### src/rtl/alu_exec.sv
// alu_exec: single-stage ALU execute with an architectural flag register
// {c,o,s,z} and a valid/ready output buffer.
// Build option: define ALU_EXEC_SKID_EN for a 2-entry output buffer with a
// registered in_ready. Leave it undefined for a single output register with
// a combinational ready pass-through.
module alu_exec (
   input  logic        clk,
   input  logic        rst_n,
   input  logic        in_valid,
   output logic        in_ready,
   input  logic [2:0]  in_op,
   input  logic [17:0] in_s1,
   input  logic [17:0] in_s2,
   input  logic [3:0]  in_rd,
   input  logic        in_setf,
   input  logic        flags_wr,
   input  logic [3:0]  flags_wdata,
   output logic [3:0]  flags,
   output logic        out_valid,
   input  logic        out_ready,
   output logic [17:0] out_res,
   output logic [3:0]  out_rd,
   output logic [3:0]  out_flags
);

   typedef enum logic [2:0] {
      OP_AND   = 3'd0,
      OP_OR    = 3'd1,
      OP_XOR   = 3'd2,
      OP_SETHI = 3'd3,
      OP_ADD   = 3'd4,
      OP_SUB   = 3'd5,
      OP_ADDC  = 3'd6,
      OP_SUBC  = 3'd7
   } op_e;

   op_e         op;
   logic [17:0] b_opnd;
   logic        carry_in;
   logic        arith;
   logic [18:0] sum;
   logic        carry;
   logic        ovf;
   logic [17:0] new_res;
   logic [3:0]  new_flags;
   logic        accept;
   logic        consume;

   assign op      = op_e'(in_op);
   assign accept  = in_valid & in_ready;
   assign consume = out_valid & out_ready;

   // Result and flags of the offered op; subtraction is s1 + ~s2 + carry-in
   always_comb begin
      b_opnd   = in_s2;
      carry_in = 1'b0;
      arith    = 1'b0;
      sum      = '0;
      carry    = 1'b0;
      ovf      = 1'b0;
      new_res  = '0;
      case (op)
         OP_AND:   new_res = in_s1 & in_s2;
         OP_OR:    new_res = in_s1 | in_s2;
         OP_XOR:   new_res = in_s1 ^ in_s2;
         OP_SETHI: new_res = {in_s2[17:9], in_s1[8:0]};
         OP_ADD:   arith = 1'b1;
         OP_SUB: begin
            arith    = 1'b1;
            b_opnd   = ~in_s2;
            carry_in = 1'b1;
         end
         OP_ADDC: begin
            arith    = 1'b1;
            carry_in = flags[3];
         end
         OP_SUBC: begin
            arith    = 1'b1;
            b_opnd   = ~in_s2;
            carry_in = flags[3];
         end
         default:  new_res = '0;
      endcase
      if (arith) begin
         sum     = {1'b0, in_s1} + {1'b0, b_opnd} + {18'd0, carry_in};
         new_res = sum[17:0];
         carry   = sum[18];
         ovf     = (in_s1[17] == b_opnd[17]) & (new_res[17] != in_s1[17]);
      end
      new_flags = {carry, ovf, new_res[17], (new_res == 18'd0)};
   end

   // Flag register: a direct write overrides a same-edge flag-setting op
   always_ff @(posedge clk or negedge rst_n) begin
      if (!rst_n) begin
         flags <= '0;
      end else if (flags_wr) begin
         flags <= flags_wdata;
      end else if (accept && in_setf) begin
         flags <= new_flags;
      end
   end

`ifdef ALU_EXEC_SKID_EN
   logic        skid_valid;
   logic [17:0] skid_res;
   logic [3:0]  skid_rd;
   logic [3:0]  skid_flags;
   logic        out_valid_next;
   logic        skid_valid_next;
   logic        load_out;
   logic        move_skid;
   logic        load_skid;

   // Occupancy and data-movement decisions for the two-entry buffer
   always_comb begin
      out_valid_next  = out_valid;
      skid_valid_next = skid_valid;
      if (accept && !consume) begin
         if (out_valid) begin
            skid_valid_next = 1'b1;
         end else begin
            out_valid_next = 1'b1;
         end
      end else if (consume && !accept) begin
         if (skid_valid) begin
            skid_valid_next = 1'b0;
         end else begin
            out_valid_next = 1'b0;
         end
      end
      move_skid = consume & skid_valid;
      load_out  = accept & (consume ? ~skid_valid : ~out_valid);
      load_skid = accept & ((consume & skid_valid) | (~consume & out_valid));
   end

   // Buffer state; in_ready is registered from the next occupancy
   always_ff @(posedge clk or negedge rst_n) begin
      if (!rst_n) begin
         out_valid  <= 1'b0;
         skid_valid <= 1'b0;
         in_ready   <= 1'b1;
         out_res    <= '0;
         out_rd     <= '0;
         out_flags  <= '0;
         skid_res   <= '0;
         skid_rd    <= '0;
         skid_flags <= '0;
      end else begin
         out_valid  <= out_valid_next;
         skid_valid <= skid_valid_next;
         in_ready   <= ~(out_valid_next & skid_valid_next);
         if (move_skid) begin
            out_res   <= skid_res;
            out_rd    <= skid_rd;
            out_flags <= skid_flags;
         end else if (load_out) begin
            out_res   <= new_res;
            out_rd    <= in_rd;
            out_flags <= new_flags;
         end
         if (load_skid) begin
            skid_res   <= new_res;
            skid_rd    <= in_rd;
            skid_flags <= new_flags;
         end
      end
   end
`else
   assign in_ready = ~out_valid | out_ready;

   // Single output register; an accept replaces whatever is being consumed
   always_ff @(posedge clk or negedge rst_n) begin
      if (!rst_n) begin
         out_valid <= 1'b0;
         out_res   <= '0;
         out_rd    <= '0;
         out_flags <= '0;
      end else if (accept) begin
         out_valid <= 1'b1;
         out_res   <= new_res;
         out_rd    <= in_rd;
         out_flags <= new_flags;
      end else if (consume) begin
         out_valid <= 1'b0;
      end
   end
`endif

endmodule
### config.mk
export PLATFORM = asap7
export DESIGN_NAME = alu_exec
export DESIGN_NICKNAME = d
export VERILOG_FILES = /design/src/rtl/alu_exec.sv
export SDC_FILE = /design/constraint.sdc
export NUM_CORES = 1
export LEC_CHECK = 0
export BUFFER_PORTS_ARGS = -buffer_cell BUFx2_ASAP7_75t_R
export CAP_MARGIN = 20
export CORE_UTILIZATION = 28
export CORNER = TC
export DETAILED_ROUTE_END_ITERATION = 8
export PLACE_DENSITY = 0.53
export RECOVER_POWER = 25
export SLEW_MARGIN = 30
export SYNTH_ARGS = -nofsm -noshare
export SYNTH_HDL_FRONTEND = slang
export SYNTH_SLANG_ARGS = --single-unit
### constraint.sdc
# times in ps, capacitances in fF
create_clock -name clk -period 1420 [get_ports clk]
set_clock_uncertainty 15 [all_clocks]
set_input_delay 284 -clock clk [delete_from_list [all_inputs] [get_ports clk]]
set_output_delay 284 -clock clk [all_outputs]
set_load 1 [all_outputs]
==> results.yml, run 1 <==
setup_path:
  critPathMaxFanout: 35
  worstSetupPathType: "input port to register"
  crit_slowest_cell: "NAND2x2"
  reg2reg_slack_ps: 880
  r2r-start: "flags[3]$_DFFE_PN0P_"
  endpoint: "out_flags[0]$_DFFE_PN0P_"
  critPathLaunch: "in_op[0]"
  max_stage_delay_ps: 111
  reg2reg_depth: 15
  critPathCaptureType: "register"
  start_kind: "input port"
  crit_required_ps: 1440
  crit_chain: "BUFx2, NAND2x2, XNOR2x2, FAx1, INVx1, FAx1, OR2x2, OAI21x1, AO221x1, XNOR2x2, AO21x1, OA211x2, AND5x1, AND4x1, AO22x2"
  cp.arrival_ps: 911
  r2r-end: "out_flags[0]$_DFFE_PN0P_"
timing:
  slew_violations: 0
  slew_headroom_pct: 42.03
  fmaxAchievable_mhz: 1123
  setup-violations-final: 0
  finalCriticalPeriod_ps: 890.8
  period_share_pct: 62.73
  rsz0062_at_grt: "false"
  timing_hold_violations_final: 0
  worst_slew_pin_slew_ps: 185.5
  setup-tns-final_ps: 0
  worst_slack_ps: 529.2
grt:
  grtUsageTotal_pct: 6.638
  grt_max_degree: 47
  grt_pass1_wl_mm: 2.771
  grt.overflow.total: 0
  first_global_vias: 5208
floorplanning:
  core_area_um2: 249.5
  start_util_pct: 28.75
  io-pin-count: 85
  rows: 58
  dieArea_um2: 324.1
  die_w_um: 18.00
  die_y_um: 18.00
clock_tree:
  cts_tree: "done"
  cts_hold_buffers: 0
  cts.repair.resized: 0
  htree_levels: 2
  cts_made_buffers: 5
  clk_path_buf_depth: 2
  cts.sinks: 30
  cts-root-buf: "BUFx4"
  clk_pin_slew_ps: 19
  clk_latency_ps: 53
  cts_setup_buffers: 0
detailed_routing:
  viasPerCell: 7.045
  drt-pass1-iter-count: 4
  drt_iter0_markers: 128
  wl_per_cell_um: 2.189
  drc: 0
  ant_nets: 0
  num_vias: 5805
  wirelength_mm: 1.804
pwr:
  powerDensity_nw_per_um2: 1525
  p_leak_nw: 55.09
  irDropWorstVdd_uv: 664.5
logic_synthesis:
  synth_cell_types: 46
  yosysSeqAreaShare_pct: 15.86
  async_reset_ff_share_pct: 100.0
  ys_ff_latch: 30
  syn-instance-count: 636
  syn_area_um2: 71.72
  syn_area_per_cell_um2: 0.1128
  synthFlopType: "DFFASRHQNx1"
  yosysWarnings: 1
place:
  dp_hpwl_mm: 1.392
  dp_worst_setup_slack_ps: 464.4
  gp_congestion: 0.5464
  port_buffers: 84
outcome:
  status: "finished clean"
finish:
  seq_area_um2: 11.37
  num-nets-final: 762
  synthToLayoutAreaGrowth_pct: 10.71
  num_antenna_cells: 0
  fillCellCount: 1302
  drive_above_1_share_pct: 40.11
  multi_input_area_um2: 53.10
job:
  drv_cap: 0
min_path:
  hp-class: "register to register"
==> cell usage in the layout (no fill, tap or decap), types with 8 or more instances in the layout <==
cell type	count
BUFx2	85
INVx1	70
AO21x1	62
NAND2x1	49
AND2x2	40
NOR2x1	39
AND3x1	37
OA21x2	32
XNOR2x2	30
DFFASRHQNx1	30
TIEHIx1	30
OA211x2	26
OR2x2	21
OR3x1	21
OAI21x1	16
XOR2x2	15
AOI21x1	13
NAND3x1	9
AO32x1	8
==> final cells by class <==
type	instances	area share [%]
multi-input cells	485	66.87
well taps	116	4.260
tie cells	30	1.653
inverters	70	3.856
flip-flops and latches	30	14.32
repair buffers	85	7.822
clock buffers	8	1.212
==> worst max-delay path: cells and delay by family <==
| kind | cells | cell delay [ps] |
|---|---|---|
| and+or+nand+nor | 4 | 226 |
| AOI/OAI and AO/OA | 5 | 138 |
| buffers and inverters | 2 | 90 |
| xor gates and xnor gates | 2 | 94 |
| adders and majority gates | 2 | 69 |
==> registers in the layout, indices dropped and copies added, names as in the netlist <==
signal,cells
flags,4
out_res,17
out_rd,4
out_valid,1
out_flags,4
==> worst min-delay path by stage <==
stage / from / slack [ps] / depth (start not counted) / to
floorplan: out_res[13]$_DFFE_PN0P_ / 40 / 1 / out_res[13]$_DFFE_PN0P_
global placement: out_res[13]$_DFFE_PN0P_ / 42 / 1 / out_res[13]$_DFFE_PN0P_
detailed placement: out_res[13]$_DFFE_PN0P_ / 42 / 1 / out_res[13]$_DFFE_PN0P_
CTS: out_res[13]$_DFFE_PN0P_ / 42 / 1 / out_res[13]$_DFFE_PN0P_
global route: out_res[13]$_DFFE_PN0P_ / 45 / 1 / out_res[13]$_DFFE_PN0P_
finish: out_res[13]$_DFFE_PN0P_ / 41 / 1 / out_res[13]$_DFFE_PN0P_
==> synth_stat cells, drive strengths merged, types with 4 or more instances <==
library cell	number	area share (%)
INV	70	4.3
AO21	64	7.8
BUF	50	5.8
NAND2	50	6.2
AND2	41	5.1
AND3	39	4.9
NOR2	39	4.8
OA21	32	4.6
XNOR2	32	7.2
DFFASRHQN	30	16
OA211	26	4.2
OR2	21	2.6
OR3	21	2.6
OAI21	16	2.6
XOR2	15	3.4
AOI21	13	2.1
NAND3	9	2.0
AO22	8	1.5
AO32	8	1.3
AO221	7	1.4
OA31	6	1.8
MAJ	5	0.91
AO211	4	1.3
OA22	4	0.81
==> routing by layer <==
layer  vias up  wire length (um)  global-route usage, %
M7           -                 0                      0
M6           0                 0                      0
M5           0                44                  1.299
M4          34               126                  1.112
M3         244               826                  12.64
M2        3245               807                  17.28
M1        2282                 -                      -
==> metrics by stage <==
stage	power (W)	instance area, um2	util [%]	hold slack [ps]	std cells
finish	0.0001211	79.40	31.83	41.40	824
global route	0.0001263	79.40	31.83	44.75	824
CTS	0.0001219	79.40	31.83	41.92	824
detailed placement	0.0001014	78.44	31.44	42.32	816
global placement	0.0001012	78.44	31.44	42.14	816
floorplan	0.00008814	72.99	-	39.75	665
==> where the power goes <==
| group | switching [W] | internal (W) | total, W |
|---|---|---|---|
| sequential | 0.00000167 | 0.0000262 | 0.0000279 |
| clock | 0.00000838 | 0.0000123 | 0.0000207 |
| combinational | 0.0000373 | 0.0000352 | 0.0000725 |
==> kinds of logic after synthesis <==
| kind of cell | share of synthesized area (%) |
|---|---|
| xor+xnor | 10.55 |
| compound gates | 31.57 |
| flops | 15.86 |
| buf+inv | 10.04 |
| other cells | 0.06099 |
| simple gates | 30.43 |
| fa+ha+maj | 1.484 |
Power figures use the tool's default switching activity.
==> run 2: changes to the inputs <==
==> constraint.sdc (replaced) <==
# times in ps, capacitances in fF
create_clock -name clk -period 890 [get_ports clk]
set_clock_uncertainty 15 [all_clocks]
set_input_delay 178 -clock clk [delete_from_list [all_inputs] [get_ports clk]]
set_output_delay 178 -clock clk [all_outputs]
set_load 1 [all_outputs]
==> results.yml, run 2 (synthesis gave the netlist of run 1 again) <==
detailed_routing:
  viasPerCell: 7.098
  routed-wl-m4_um: 141
  drt-pass1-iter-count: 4
  ant_nets: 0
  wirelength_mm: 1.805
  num_vias: 5870
  wl_m2_um: 824
  wl_m3_um: 794
  drc: 0
  wl_per_cell_um: 2.183
  drt_iter0_markers: 136
floorplanning:
  die_w_um: 18.00
  core_area_um2: 249.5
  rows: 58
  start_util_pct: 28.75
  dieArea_um2: 324.1
  die_y_um: 18.00
  io-pin-count: 85
clock_tree:
  cts_tree: "done"
  cts.sinks: 30
  htree_levels: 2
  cts_setup_buffers: 0
  clk_path_buf_depth: 2
  cts_hold_buffers: 0
  cts_made_buffers: 5
  clk_latency_ps: 53
  clk_pin_slew_ps: 20
  cts-root-buf: "BUFx4"
  cts.repair.resized: 0
place:
  port_buffers: 84
  dp_hpwl_mm: 1.403
  gp_congestion: 0.5380
  postPlaceCellArea_um2: 78.70
grt:
  first_global_vias: 5129
  grt.overflow.total: 0
  grtUsageTotal_pct: 6.601
  grt_max_degree: 36
  grt_pass1_wl_mm: 2.773
pwr:
  powerDensity_nw_per_um2: 2445
  irDropWorstVdd_uv: 1091
  p_leak_nw: 55.53
setup_path:
  cp.arrival_ps: 687
  crit_slowest_cell: "AO221x1"
  crit_required_ps: 910
  crit_chain: "BUFx2, INVx1, AND2x2, AO21x1, AND2x2, FAx1, INVx1, FAx1, OR2x2, OAI21x1, AO221x1, XNOR2x2, AO21x1, OA211x2, AND5x1, AND4x1, AO22x2"
  r2r-start: "flags[3]$_DFFE_PN0P_"
  cp_num_cells: 17
  crit_buf_inv: 3
  reg2reg_slack_ps: 358
  critPathMaxFanout: 16
  critical-path-top-delay-family: "simple AND/OR/NAND/NOR gates"
  r2r-end: "out_flags[0]$_DFFE_PN0P_"
  critPathLaunch: "in_op[1]"
  max_stage_delay_ps: 48
  worstSetupPathType: "input port to register"
  start_kind: "input port"
  reg2reg_depth: 15
  endpoint: "out_flags[0]$_DFFE_PN0P_"
  critPathCaptureType: "register"
outcome:
  status: "finished clean"
timing:
  setup-violations-final: 0
  period_share_pct: 74.86
  slew_headroom_pct: 50.71
  setup-tns-final_ps: 0
  finalCriticalPeriod_ps: 666.3
  rsz0062_at_grt: "false"
  fmaxAchievable_mhz: 1501
  worst_slew_pin_slew_ps: 157.7
  slew_violations: 0
  timing_hold_violations_final: 0
finish:
  final_cell_mix: "84 x BUFx2, 70 x INVx1, 62 x AO21x1, 49 x NAND2x1, 40 x AND2x2"
  final_common_cell: "BUFx2"
  largest_reg_flops: 17
  top_register: "out_res"
  drive_above_1_share_pct: 40.37
  num_antenna_cells: 0
  design_area_um2: 79.74
  synthToLayoutAreaGrowth_pct: 11.18
  num-nets-final: 765
min_path:
  hp-class: "register to register"
job:
  drv_cap: 0
## run 2: area by class of cell
| cell class | count | area (um2) |
|---|---|---|
| clock buffers | 8 | 1.035 |
| fillers | 1264 | 169.7 |
| inverters | 70 | 3.062 |
| multi-input cells | 485 | 53.10 |
| flip-flops and latches | 30 | 11.37 |
| well taps | 116 | 3.383 |
| tie cells | 30 | 1.312 |
| repair buffers | 88 | 6.474 |
## run 2: worst min path at each step
stage          cells past startpoint  slack, ps                      end               startpoint
2_1_floorplan                      1         40  out_res[13]$_DFFE_PN0P_  out_res[13]$_DFFE_PN0P_
3_3_place_gp                       1         42  out_res[13]$_DFFE_PN0P_  out_res[13]$_DFFE_PN0P_
3_5_place_dp                       1         43  out_res[13]$_DFFE_PN0P_  out_res[13]$_DFFE_PN0P_
4_1_cts                            1         43  out_res[13]$_DFFE_PN0P_  out_res[13]$_DFFE_PN0P_
5_1_grt                            1         45  out_res[13]$_DFFE_PN0P_  out_res[13]$_DFFE_PN0P_
6_report                           1         43  out_res[13]$_DFFE_PN0P_  out_res[13]$_DFFE_PN0P_
## run 2: report_power, final
part,total [W],internal [W],switching (W)
sequential,0.0000445,0.0000418,0.00000267
clock,0.0000346,0.0000213,0.0000133
combinational,0.000116,0.0000562,0.0000596
## run 2: routing by layer
| layer | vias to the layer above | part of all wire [%] | global-route usage (%) |
|---|---|---|---|
| M1 | 2288 | - | - |
| M2 | 3287 | 46 | 17.40 |
| M3 | 262 | 44 | 12.37 |
| M4 | 33 | 7.8 | 1.100 |
| M5 | 0 | 2.4 | 1.312 |
| M6 | 0 | 0 | 0 |
| M7 | - | 0 | 0 |
## run 2: stage by stage
stage	power [W]	util (%)	setup WS, ps	std cells	hold WS [ps]
2_1_floorplan	0.0001406	-	179.3	665	39.75
3_3_place_gp	0.0001617	31.55	170.9	819	41.58
3_5_place_dp	0.0001618	31.55	166.6	819	43.15
4_1_cts	0.0001961	31.96	225.4	827	42.74
5_1_grt	0.0002033	31.96	203.4	827	44.91
6_report	0.0001949	31.96	223.7	827	42.99
==> run 3: changes to the inputs <==
==> constraint.sdc (replaced) <==
# times in ps, capacitances in fF
create_clock -name clk -period 660 [get_ports clk]
set_clock_uncertainty 15 [all_clocks]
set_input_delay 132 -clock clk [delete_from_list [all_inputs] [get_ports clk]]
set_output_delay 132 -clock clk [all_outputs]
set_load 1 [all_outputs]
==> results.yml, run 3 (synthesis gave the netlist of run 1 again) <==
place:
  dp_hpwl_mm: 1.455
  port_buffers: 84
  gp_congestion: 0.5592
  place_inst: 826
detailed_routing:
  drt-pass1-iter-count: 3
  drt_iter0_markers: 130
  wl_per_cell_um: 2.227
  wl_m3_um: 832
  wirelength_mm: 1.857
  ant_nets: 0
  num_vias: 5884
  drc: 0
  wl_m2_um: 834
  routed-wl-m4_um: 145
  viasPerCell: 7.055
pwr:
  p_sw_w: 0.0001037
  powerDensity_nw_per_um2: 3199
  p_comb_share_pct: 61.5
  internal_power_w: 0.0001532
  power_frac_clock_pct: 15.2
  irDropWorstVdd_uv: 1806
  swShare_pct: 40.37
  seq_power_share_pct: 23.3
  p_leak_nw: 56.32
setup_path:
  crit_buf_inv: 2
  reg2reg_slack_ps: 123
  start_kind: "input port"
  cp_num_cells: 16
  reg2reg_depth: 15
  critPathCaptureType: "register"
  critical-path-top-delay-family: "simple AND/OR/NAND/NOR gates"
  crit_required_ps: 681
  crit_slowest_cell: "AO221x1"
  max_stage_delay_ps: 47
  cp.arrival_ps: 606
  r2r-start: "flags[3]$_DFFE_PN0P_"
  r2r-end: "out_flags[0]$_DFFE_PN0P_"
  crit_chain: "BUFx2, AND2x2, AO21x1, AND2x2, FAx1, INVx1, FAx1, OR2x2, OAI21x1, AO221x1, XNOR2x2, AO21x1, OA211x2, AND5x1, AND4x1, AO22x2"
  worstSetupPathType: "input port to register"
  critPathMaxFanout: 5
finish:
  final_common_cell: "BUFx2"
  num_antenna_cells: 0
  num-nets-final: 772
  final_cell_count_no_fill: 834
  top_register: "out_res"
  drive_above_1_share_pct: 40.95
  final_cell_mix: "84 x BUFx2, 70 x INVx1, 62 x AO21x1, 49 x NAND2x1, 40 x AND2x2"
  largest_reg_flops: 17
  synthToLayoutAreaGrowth_pct: 11.99
min_path:
  holdPathEnd: "out_res[13]$_DFFE_PN0P_"
  hp-class: "register to register"
  hold_depth: 1
  min_from: "out_res[13]$_DFFE_PN0P_"
clock_tree:
  cts_setup_buffers: 0
  cts.sinks: 30
  cts.repair.resized: 0
  clk_latency_ps: 53
  cts_made_buffers: 5
  htree_levels: 2
  clk_pin_slew_ps: 21
  cts-root-buf: "BUFx4"
  cts_hold_buffers: 0
  cts_tree: "done"
  clk_path_buf_depth: 2
timing:
  period_share_pct: 88.59
  setup-tns-final_ps: 0
  slew_headroom_pct: 49.89
  setup-violations-final: 0
  worst_slew_pin_slew_ps: 160.3
  timing_hold_violations_final: 0
  finalCriticalPeriod_ps: 584.7
  fmaxAchievable_mhz: 1710
  rsz0062_at_grt: "false"
  slew_violations: 0
floorplanning:
  die_w_um: 18.00
  rows: 58
  io-pin-count: 85
  die_y_um: 18.00
  core_area_um2: 249.5
  start_util_pct: 28.75
  dieArea_um2: 324.1
outcome:
  status: "finished clean"
job:
  drv_cap: 0
grt:
  grt_max_degree: 35
  first_global_vias: 5168
  grt.overflow.total: 0
  grtUsageTotal_pct: 6.802
  grt_pass1_wl_mm: 2.831
## run 3: cell count changes in the layout (fill, tap and decap cells not counted), sizes merged
cell	delta
BUF	+5
INV	+2
## run 3: cell type report
type | instances | area [um2]
Clock buffer | 6 | 0.6853
Sequential cell | 30 | 11.37
Fill cell | 1277 | 169.1
Tie cell | 30 | 1.312
Clock inverter | 2 | 0.1458
Inverter | 70 | 3.062
Tap cell | 116 | 3.383
Multi-Input combinational cell | 485 | 53.10
Timing Repair Buffer | 95 | 7.261
## run 3: how the worst max path moves through the flow
stage / start / to / slack, ps
4_1_cts: in_op[0] / out_flags[0]$_DFFE_PN0P_ / 77
5_1_grt: in_op[0] / out_flags[0]$_DFFE_PN0P_ / 61
2_1_floorplan: in_op[2] / out_flags[0]$_DFFE_PN0P_ / 2
3_5_place_dp: in_op[0] / out_flags[0]$_DFFE_PN0P_ / 17
3_3_place_gp: in_op[0] / out_flags[0]$_DFFE_PN0P_ / 20
6_report: in_op[0] / out_flags[0]$_DFFE_PN0P_ / 75
## run 3: worst reg2reg max path, stage delays in order, from the launching register on
cell and delay (ps):
DFFASRHQNx1 56, INVx1 21, AO21x1 28, AND2x2 21
FAx1 20, INVx1 27, FAx1 46, OR2x2 35
OAI21x1 17, AO221x1 47, XNOR2x2 38, AO21x1 22
OA211x2 27, AND5x1 42, AND4x1 36, AO22x2 23
## run 3: power by group through the flow
stage	registers (W)	logic, W	clock network [W]
final	0.0000598	0.000158	0.0000391
after global routing	0.0000602	0.000167	0.0000414
after CTS	0.0000598	0.000159	0.0000396
after detailed placement	0.0000610	0.000159	0
after global placement	0.0000611	0.000159	0
after floorplan	0.0000606	0.000129	0
## run 3: layer usage
layer	vias up	GRT usage [%]
M1	2303	-
M2	3240	17.68
M3	295	12.94
M4	44	1.257
M5	2	1.237
M6	0	0
M7	-	0
## run 3: stage by stage
stage	hold WS, ps	worst slack [ps]	power, W	util, %	area [um2]
after global routing	44.93	60.61	0.0002683	32.20	80.32
after floorplan	39.75	2.048	0.0001897	-	73.00
after global placement	41.62	19.54	0.0002197	31.86	79.49
after detailed placement	42.69	17.13	0.0002199	31.86	79.49
final	42.03	75.34	0.0002570	32.20	80.32
after CTS	42.24	76.74	0.0002586	32.20	80.32
